===== src/rtl/uart_pkg.sv =====
`default_nettype none
// ============================================================================
// Module  : uart_pkg
// Purpose : Shared definitions for the UART receive front end: the receiver
//           state encoding, the data width and the baud divisor function.
// Ports   : none (package)
// Config  : UART_RX_PARITY_EN selects 8E1 framing in uart_rx_fifo; the
//           ST_PARITY encoding is always present so the enum is stable.
// Rev     : 1.0  initial release
// ============================================================================
package uart_pkg;

   localparam int DATA_W = 8;

   typedef enum logic [2:0] {
      ST_IDLE   = 3'd0,
      ST_START  = 3'd1,
      ST_DATA   = 3'd2,
      ST_PARITY = 3'd3,
      ST_STOP   = 3'd4
   } rx_state_t;

   // Clock cycles per bit period (integer division, truncating).
   function automatic int calc_div(input int clk_freq, input int baud);
      return clk_freq / baud;
   endfunction

endpackage
`default_nettype wire


===== src/rtl/byte_fifo.sv =====
`default_nettype none
// ============================================================================
// Module  : byte_fifo
// Purpose : Small first-word-fall-through byte buffer. The head entry is
//           shown combinationally on rd_data; a push into a full FIFO with
//           no concurrent pop is dropped and flagged with a one-cycle ovf.
// Ports   : clk, rst (async, active-high)
//           wr_en / wr_data          - push side
//           rd_data / rd_vld / rd_rdy - FWFT pop side
//           ovf                      - dropped-push pulse (registered)
// Params  : DEPTH - power of two, >= 2
// Rev     : 1.0  initial release
// ============================================================================
module byte_fifo
   import uart_pkg::*;
#(
   parameter int DEPTH = 4
) (
   input  logic              clk,
   input  logic              rst,
   input  logic              wr_en,
   input  logic [DATA_W-1:0] wr_data,
   input  logic              rd_rdy,
   output logic [DATA_W-1:0] rd_data,
   output logic              rd_vld,
   output logic              ovf
);

   localparam int PTR_W = $clog2(DEPTH);
   localparam int CNT_W = PTR_W + 1;
   localparam logic [CNT_W-1:0] FULL_CNT = CNT_W'(DEPTH);

   logic [DATA_W-1:0] mem [DEPTH];
   logic [PTR_W-1:0]  wr_ptr;
   logic [PTR_W-1:0]  rd_ptr;
   logic [CNT_W-1:0]  count;

   logic full;
   logic pop;
   logic wr_ok;

   assign rd_vld  = (count != '0);
   assign full    = (count == FULL_CNT);
   assign pop     = rd_vld && rd_rdy;
   // When full, a simultaneous pop frees the head slot in the same edge;
   // since wr_ptr == rd_ptr then, the new byte lands where the popped one was.
   assign wr_ok   = wr_en && (!full || pop);
   assign rd_data = mem[rd_ptr];

   always_ff @(posedge clk or posedge rst) begin
      if (rst) begin
         for (int i = 0; i < DEPTH; i++) begin
            mem[i] <= '0;
         end
      end else if (wr_ok) begin
         mem[wr_ptr] <= wr_data;
      end
   end

   always_ff @(posedge clk or posedge rst) begin
      if (rst) begin
         wr_ptr <= '0;
         rd_ptr <= '0;
         count  <= '0;
         ovf    <= 1'b0;
      end else begin
         if (wr_ok) begin
            wr_ptr <= wr_ptr + 1'b1;
         end
         if (pop) begin
            rd_ptr <= rd_ptr + 1'b1;
         end
         case ({wr_ok, pop})
            2'b10:   count <= count + 1'b1;
            2'b01:   count <= count - 1'b1;
            default: count <= count;
         endcase
         ovf <= wr_en && full && !pop;
      end
   end

endmodule
`default_nettype wire


===== src/rtl/uart_rx_fifo.sv =====
`default_nettype none
// ============================================================================
// Module  : uart_rx_fifo
// Purpose : UART receive front end. Synchronises rxd, decodes frames by
//           mid-bit sampling and buffers good bytes in a FWFT byte_fifo
//           presented over a valid/ready handshake.
// Ports   : clk, rst (async, active-high)
//           rxd       - raw serial line, idle high, asynchronous
//           dout      - byte at FIFO head
//           dout_vld  - FIFO not empty
//           dout_rdy  - consumer accepts dout this cycle
//           frame_err - one-cycle pulse: bad stop bit (or bad parity)
//           ovf       - one-cycle pulse: good byte dropped, FIFO full
//           busy      - receiver not idle
// Params  : CLK_FREQ (Hz), BAUD, FIFO_DEPTH (power of two, >= 2)
// Config  : define UART_RX_PARITY_EN for 8E1 framing; default is 8N1.
// Rev     : 1.0  initial release
// ============================================================================
module uart_rx_fifo
   import uart_pkg::*;
#(
   parameter int CLK_FREQ   = 100_000_000,
   parameter int BAUD       = 9600,
   parameter int FIFO_DEPTH = 4
) (
   input  logic              clk,
   input  logic              rst,
   input  logic              rxd,
   output logic [DATA_W-1:0] dout,
   output logic              dout_vld,
   input  logic              dout_rdy,
   output logic              frame_err,
   output logic              ovf,
   output logic              busy
);

   localparam int DIV   = calc_div(CLK_FREQ, BAUD);
   localparam int HALF  = DIV / 2;
   localparam int CNT_W = (DIV > 1) ? $clog2(DIV) : 1;
   // The counter is loaded with N-1 and the sample taken when it reads zero,
   // so a load at start detection lands the sample exactly N cycles later.
   localparam logic [CNT_W-1:0] HALF_LD = CNT_W'(HALF - 1);
   localparam logic [CNT_W-1:0] DIV_LD  = CNT_W'(DIV - 1);

   // ---------------------------------------------------------------- sync
   logic sync1;
   logic rxs;
   logic rxs_d;

   always_ff @(posedge clk or posedge rst) begin
      if (rst) begin
         sync1 <= 1'b1;
         rxs   <= 1'b1;
         rxs_d <= 1'b1;
      end else begin
         sync1 <= rxd;
         rxs   <= sync1;
         rxs_d <= rxs;
      end
   end

   // ---------------------------------------------------------------- FSM
   rx_state_t         state;
   rx_state_t         state_nxt;
   logic [CNT_W-1:0]  cnt;
   logic [CNT_W-1:0]  cnt_nxt;
   logic [2:0]        bit_idx;
   logic [2:0]        bit_nxt;
   logic [DATA_W-1:0] shreg;
   logic [DATA_W-1:0] shreg_nxt;
   logic              frame_err_nxt;
   logic              push;
   logic              tick;
   logic              stop_ok;

`ifdef UART_RX_PARITY_EN
   logic par_bad;
   logic par_bad_nxt;

   // Even parity: the nine bits (data + parity) must hold an even count of ones.
   always_ff @(posedge clk or posedge rst) begin
      if (rst) begin
         par_bad <= 1'b0;
      end else begin
         par_bad <= par_bad_nxt;
      end
   end

   assign stop_ok = rxs && !par_bad;
`else
   assign stop_ok = rxs;
`endif

   assign tick = (cnt == '0);

   always_ff @(posedge clk or posedge rst) begin
      if (rst) begin
         state     <= ST_IDLE;
         cnt       <= '0;
         bit_idx   <= '0;
         shreg     <= '0;
         frame_err <= 1'b0;
      end else begin
         state     <= state_nxt;
         cnt       <= cnt_nxt;
         bit_idx   <= bit_nxt;
         shreg     <= shreg_nxt;
         frame_err <= frame_err_nxt;
      end
   end

   always_comb begin
      state_nxt     = state;
      cnt_nxt       = cnt;
      bit_nxt       = bit_idx;
      shreg_nxt     = shreg;
      frame_err_nxt = 1'b0;
      push          = 1'b0;
`ifdef UART_RX_PARITY_EN
      par_bad_nxt   = par_bad;
`endif
      case (state)
         ST_IDLE: begin
            // rxs_d must be high, so a held-low break cannot retrigger.
            if (rxs_d && !rxs) begin
               state_nxt = ST_START;
               cnt_nxt   = HALF_LD;
            end
         end
         ST_START: begin
            if (tick) begin
               if (!rxs) begin
                  state_nxt = ST_DATA;
                  cnt_nxt   = DIV_LD;
                  bit_nxt   = 3'd0;
               end else begin
                  state_nxt = ST_IDLE;
               end
            end else begin
               cnt_nxt = cnt - 1'b1;
            end
         end
         ST_DATA: begin
            if (tick) begin
               shreg_nxt = {rxs, shreg[DATA_W-1:1]};
               cnt_nxt   = DIV_LD;
               bit_nxt   = bit_idx + 3'd1;
               if (bit_idx == 3'd7) begin
`ifdef UART_RX_PARITY_EN
                  state_nxt = ST_PARITY;
`else
                  state_nxt = ST_STOP;
`endif
               end
            end else begin
               cnt_nxt = cnt - 1'b1;
            end
         end
`ifdef UART_RX_PARITY_EN
         ST_PARITY: begin
            if (tick) begin
               par_bad_nxt = ^{shreg, rxs};
               cnt_nxt     = DIV_LD;
               state_nxt   = ST_STOP;
            end else begin
               cnt_nxt = cnt - 1'b1;
            end
         end
`endif
         ST_STOP: begin
            if (tick) begin
               state_nxt = ST_IDLE;
               if (stop_ok) begin
                  push = 1'b1;
               end else begin
                  frame_err_nxt = 1'b1;
               end
            end else begin
               cnt_nxt = cnt - 1'b1;
            end
         end
         default: begin
            state_nxt = ST_IDLE;
         end
      endcase
   end

   assign busy = (state != ST_IDLE);

   // ---------------------------------------------------------------- FIFO
   byte_fifo #(
      .DEPTH (FIFO_DEPTH)
   ) u_fifo (
      .clk     (clk),
      .rst     (rst),
      .wr_en   (push),
      .wr_data (shreg),
      .rd_rdy  (dout_rdy),
      .rd_data (dout),
      .rd_vld  (dout_vld),
      .ovf     (ovf)
   );

endmodule
`default_nettype wire


===== config.mk =====
export PLATFORM = ihp-sg13g2
export DESIGN_NAME = uart_rx_fifo
export DESIGN_NICKNAME = d
export VERILOG_FILES = /design/src/rtl/uart_pkg.sv /design/src/rtl/byte_fifo.sv /design/src/rtl/uart_rx_fifo.sv
export SDC_FILE = /design/constraint.sdc
export NUM_CORES = 1
export LEC_CHECK = 0
export BUFFER_PORTS_ARGS = -buffer_cell sg13g2_buf_2
export CAP_MARGIN = 20
export CORE_AREA = 18 18 127 130
export CTS_BUF_LIST = sg13g2_buf_8
export DETAILED_ROUTE_END_ITERATION = 12
export DIE_AREA = 0 0 145 148
export GPL_TIMING_DRIVEN = 0
export PLACE_DENSITY = 0.76
export SETUP_SLACK_MARGIN = 0.15
export SLEW_MARGIN = 20
export SYNTH_ARGS = -nofsm -noshare
export SYNTH_HDL_FRONTEND = slang
export SYNTH_SLANG_ARGS = --single-unit

===== constraint.sdc =====
create_clock -name clk -period 2.2 [get_ports clk]
set_input_delay 0.33 -clock clk [delete_from_list [all_inputs] [get_ports clk]]
set_output_delay 0.33 -clock clk [all_outputs]
set_load 0.02 [all_outputs]

# Yosys cells after proc, flatten, opt, wreduce, memory -nomap -nowiden
# Index checks and enable logic that the tools add are counted.
op_classes:
  mux: 30
  addsub: 6
  n_bitwise: 2
  n_eq_ne: 15
  n_reduce_logical: 21
  n_lt_le_gt_ge: 3
ops:
  columns: ["cell", "n"]
  rows:
  - ["two-way mux 14 bit", 5]
  - ["one-hot mux 14 bit (4 select lines)", 1]
  - ["bitwise mux 32 bit", 1]
  - ["two-way mux 3 bit", 8]
  - ["two-way mux 8 bit", 3]
  - ["binary-select mux 8 bit (select 2 bit)", 1]
  - ["demux 8 bit (select 2 bit)", 1]
  - ["zero test 14 bit", 1]
  - ["inequality test 2 bit (second input constant)", 7]
  - ["subtractor 14 x 1 -> 14 bit (second input constant)", 1]
  - ["one-hot mux 3 bit (2 select lines)", 2]
  - ["one-hot mux 3 bit (4 select lines)", 1]
  - ["== test 3 bit (second input constant)", 3]
  - ["AND reduction 4 bit", 2]
  - ["adder 3 x 1 -> 3 bit (second input constant)", 2]
  - ["greater-or-equal comparator 3 bit (second input constant)", 2]
  - ["logical AND 1 bit", 6]
  - ["two-way mux 1 bit", 6]
  - ["NOT 2 -> 3 bit", 2]
  - ["nonzero test 3 bit", 2]
  - ["AND reduction 5 bit", 1]
  - ["adder 2 x 1 -> 2 bit (second input constant)", 2]
  - ["nonzero test 2 bit", 2]
  - ["nonzero test 4 bit", 1]
  - ["other kinds (12)", 14]
totals:
  word_cells: 93
  reg_bits: 72
  in_bits: 4

# Logic depth before layout (Yosys ltp)
logic_depth:
  ltp_word: 6
  ltp_mapped: 8

# Modules after synthesis
# A second synthesis with hierarchy kept.
hier_totals:
  cells_unflattened: 324
  hier_area_um2: 6625.7
modules_own_cells:
  columns: ["mod", "n_inst", "cells_per_inst", "area_each_um2"]
  rows:
  - ["byte_fifo", 1, 130, 3409.2]
  - ["uart_rx_fifo", 1, 194, 3216.4]

# Worst setup path after synthesis
# Ideal clock, no wire load.
synth_timing:
  kind: "register to register"
  from: "register cnt[0]"
  to: "register u_fifo.mem[17] (netlist bit)"
  stages_incl_launch_ff: 8
  period_less_slack_ns: 1.453
  t_arrival_ns: 1.331
  slack_ns: 0.747
  setup_ns: 0.122
  cell_sequence: "dfrbpq_1 -> nor4_2 -> and4_1 -> buf_8 -> nand3_1 -> buf_4 -> nor3_2 -> mux2_1"
synth_via:
  elab_chain_cells: 4
synth_rtl:
  columns: ["element", "line", "source"]
  rows:
  - ["from (decl)", "uart_rx_fifo.sv:65", "logic [CNT_W-1:0] cnt;"]
  - ["from (signal assigned)", "uart_rx_fifo.sv:105", "cnt <= cnt_nxt;"]
  - ["zero test 14 bit", "uart_rx_fifo.sv:94", "assign tick = (cnt == '0);"]
  - ["two-way mux 1 bit", "uart_rx_fifo.sv:171", "if (tick) begin"]
  - ["two-way mux 1 bit", "uart_rx_fifo.sv:122", "case (state)"]
  - ["logical AND 1 bit", "byte_fifo.sv:47", "assign wr_ok = wr_en && (!full || pop);"]
  - ["to (signal, indexed assignment)", "byte_fifo.sv:56", "mem[wr_ptr] <= wr_data;"]
  - ["to (decl)", "byte_fifo.sv:33", "logic [DATA_W-1:0] mem [DEPTH];"]
# No other way between the ends.
# A chain may end at the register's enable or synchronous reset.

# Worst setup path in the final report
layout_timing:
  from: "register cnt[0]"
  to: "register u_fifo.mem[21] (netlist bit)"
# The elaborated chain is that of the path after synthesis.

==> impl_metrics.py <==
metrics = {
    "routing": {
        "drcViolationCount": 0,
        "first_pass_iters": 4,
        "wl_um": 9829,
        "wl_metal2_um": 5449,
        "wl_per_cell_um": 26.07,
        "wl_metal3_um": 4195,
        "top_layer": "Metal4",
        "first_iter_violations": 178,
        "viasPerCell": 6.740,
        "wl_metal4_um": 183,
        "drtAntennaViolNets": 0,
        "vias": 2541,
    },
    "yosys": {
        "seq_area_frac_synth_pct": 55.07,
        "synthXorXnorAreaFrac_pct": 0.9066,
        "yosys-top-cells-count": "72 x dfrbpq_1, 44 x mux2_1, 27 x o21ai_1",
        "synth_top_area_share_pct": 55.07,
        "syn_inst": 314,
        "postSynthAreaPerCell_sq_um": 20.40,
        "yosys-mux-area-fraction_pct": 17.22,
        "synth_most_common_cell": "dfrbpq_1",
        "synth-compound-area-share_pct": 7.787,
        "synth_comb_area_leader": "multiplexers",
        "netlist_top_cells_area": "dfrbpq_1 55%, mux2_1 12%, mux4_1 4.8%",
        "synth_area_sq_um": 6405,
        "ys_seq_elements": 72,
        "synth_nets": 318,
        "synth-simple-area-share_pct": 15.33,
        "ys.flop_type": "dfrbpq_1",
        "yosys.cell_types.count": 32,
        "synth_warnings": 1,
        "synth_area_leader_cell": "dfrbpq_1",
    },
    "timing": {
        "drv_fanout": 1,
        "rsz0062_at_grt": "no",
        "worstMarginPinSlew_ns": 0.4571,
        "finalHoldViolCount": 0,
        "slew_headroom_pct": 81.77,
        "slew_viol_final": 0,
        "fmax_mhz": 526.2,
        "layout_min_cycle_time_ns": 1.900,
        "setup_viol": 0,
        "fin_skew_ns": 0.006190,
        "finalSetupTns_ns": 0,
        "period_share_pct": 86.38,
    },
    "setup_path": {
        "crit_arrival_ns": 2.00,
        "ff2ff_setup_slack_ns": 0.30,
        "critPathMaxFanout": 8,
        "worstRegToRegCells": 9,
        "cp-end-kind": "flip-flop",
        "critPathRequiredTime_ns": 2.30,
        "crit_path_start_kind": "flip-flop",
        "path_class": "flip-flop to flip-flop",
    },
    "flow_run": {
        "maxCapViolCount": 0,
    },
    "clocking": {
        "cts_tree": "done",
        "clk_pin_slew_ns": 0.03,
        "ctsResizeCount": 0,
        "htree_levels": 4,
        "cts.sinks": 72,
        "cts-root-buf": "buf_8",
        "cts_setup_buffers": 0,
        "clk_path_buf_depth": 2,
        "cts_made_buffers": 17,
        "cts_hold_buf": 0,
        "clk_latency_ns": 0.23,
    },
    "global_route": {
        "grt_use_total_pct": 6.802,
        "grt_overflow_total": 0,
        "grt_pass1_wl_um": 16490,
        "grt_pass1_vias": 2621,
        "antenna_found_initial": 0,
        "grt_max_degree": 17,
    },
    "min_path": {
        "hold_depth": 0,
        "hp-class": "flip-flop to flip-flop",
    },
    "final_layout": {
        "drive_gt1_share_pct": 11.14,
        "final_core_util_pct": 60.15,
        "area_growth_syn_to_layout_pct": 11.67,
        "antenna_cells": 0,
        "nets": 375,
        "design_area_sq_um": 7152,
    },
    "floorplanning": {
        "rows": 29,
        "fp.dieW_um": 145,
        "io_pins": 16,
        "taps": 0,
        "initial_utilization_pct": 53.86,
        "coreArea_sq_um": 11890,
        "die_h_um": 148,
        "die-area_sq_um": 21460,
    },
    "status": {
        "violations": "max-fanout violations",
        "run_status": "finished, violations left",
    },
    "power": {
        "power_mw": 3.246,
        "powerDensity_nw_per_um2": 453.9,
        "p_leak_nw": 340.8,
        "ir_drop_v": 0.005665,
    },
    "placed_design": {
        "dp_hpwl_um": 7020,
        "gp_congestion": 0.4575,
        "io_buffers": 15,
        "placed_cell_area_sq_um": 6708,
    },
}
## worst max-delay path, stage by stage (launching register included)
cell and delay [ns]:
dfrbpq_1 0.23, nor4_2 0.29, and4_1 0.22, buf_8 0.08
buf_1 0.15, nand3_1 0.11, buf_4 0.11, nor3_2 0.10
buf_1 0.27, mux2_1 0.22
## worst paths after layout
| path | endpoint | start |
|---|---|---|
| min reg2reg | rxs$_DFF_PP1_ | sync1$_DFF_PP1_ |
| min in group asynchronous | u_fifo.mem[7]$_DFFE_PP0P_ | rst |
| min | rxs$_DFF_PP1_ | sync1$_DFF_PP1_ |
| max in group asynchronous | state[1]$_DFFE_PP0P_ | rst |
| max reg2reg | u_fifo.mem[21]$_DFFE_PP0P_ | cnt[0]$_DFFE_PP0P_ |
| max | u_fifo.mem[21]$_DFFE_PP0P_ | cnt[0]$_DFFE_PP0P_ |
## layout by cell type, fill, tap and decap left out, drive strengths merged
master / count
dfrbpq: 72
buf: 69
mux2: 44
inv: 28
o21ai: 27
nand2: 18
nand3: 17
nor2: 13
a21oi: 12
nor3: 11
nand2b: 9
mux4: 8
a22oi: 7
nor4: 7
nand4: 6
nor2b: 6
and2: 4
or4: 3
xnor2: 3
a221oi: 3
or3: 2
or2: 2
a21o: 2
xor2: 1
and4: 1
nand3b: 1
and3: 1
## final cells by class
type | count | area [sq um]
Fill cell | 573 | 4739
Sequential cell | 72 | 3527
Multi-Input combinational cell | 208 | 2642
Clock buffer | 17 | 401.0
Timing Repair Buffer | 38 | 303.0
Buffer | 14 | 127.0
Inverter | 20 | 108.9
Clock inverter | 8 | 43.55
## flip-flops by register name, summed over array words and instances (netlist names)
register,count
bit_idx,3
cnt,14
frame_err,1
rxs,1
rxs_d,1
shreg,8
state,3
sync1,1
u_fifo.count,3
u_fifo.mem,32
u_fifo.ovf,1
u_fifo.rd_ptr,2
u_fifo.wr_ptr,2
## per-layer routing
| metal | track usage [%] | vias up |
|---|---|---|
| Metal1 | - | 1319 |
| Metal2 | 18.57 | 1171 |
| Metal3 | 9.856 | 51 |
| Metal4 | 0 | 0 |
| Metal5 | 0 | - |
## stage by stage
stage	setup WS, ns	hold slack [ns]	cells
6_report	0.2996	0.1919	377
2_1_floorplan	0.4077	0.1836	314
4_1_cts	0.3040	0.1922	377
3_5_place_dp	0.3185	0.1842	352
3_3_place_gp	-0.06445	0.1841	329
5_1_grt	0.1541	0.1879	377
## cell families after synthesis
kind of cell    after synthesis
compound gates               51
simple gates                101
flops                        72
mux                          52
xor+xnor                      4
buf+inv                      34
## power by group
| part | internal (mW) | switching, mW |
|---|---|---|
| logic | 0.231 | 0.174 |
| registers | 1.87 | 0.0526 |
| clock network | 0.572 | 0.347 |
| total | 2.67 | 0.573 |
No activity file was read; power rests on OpenSTA's default activity.
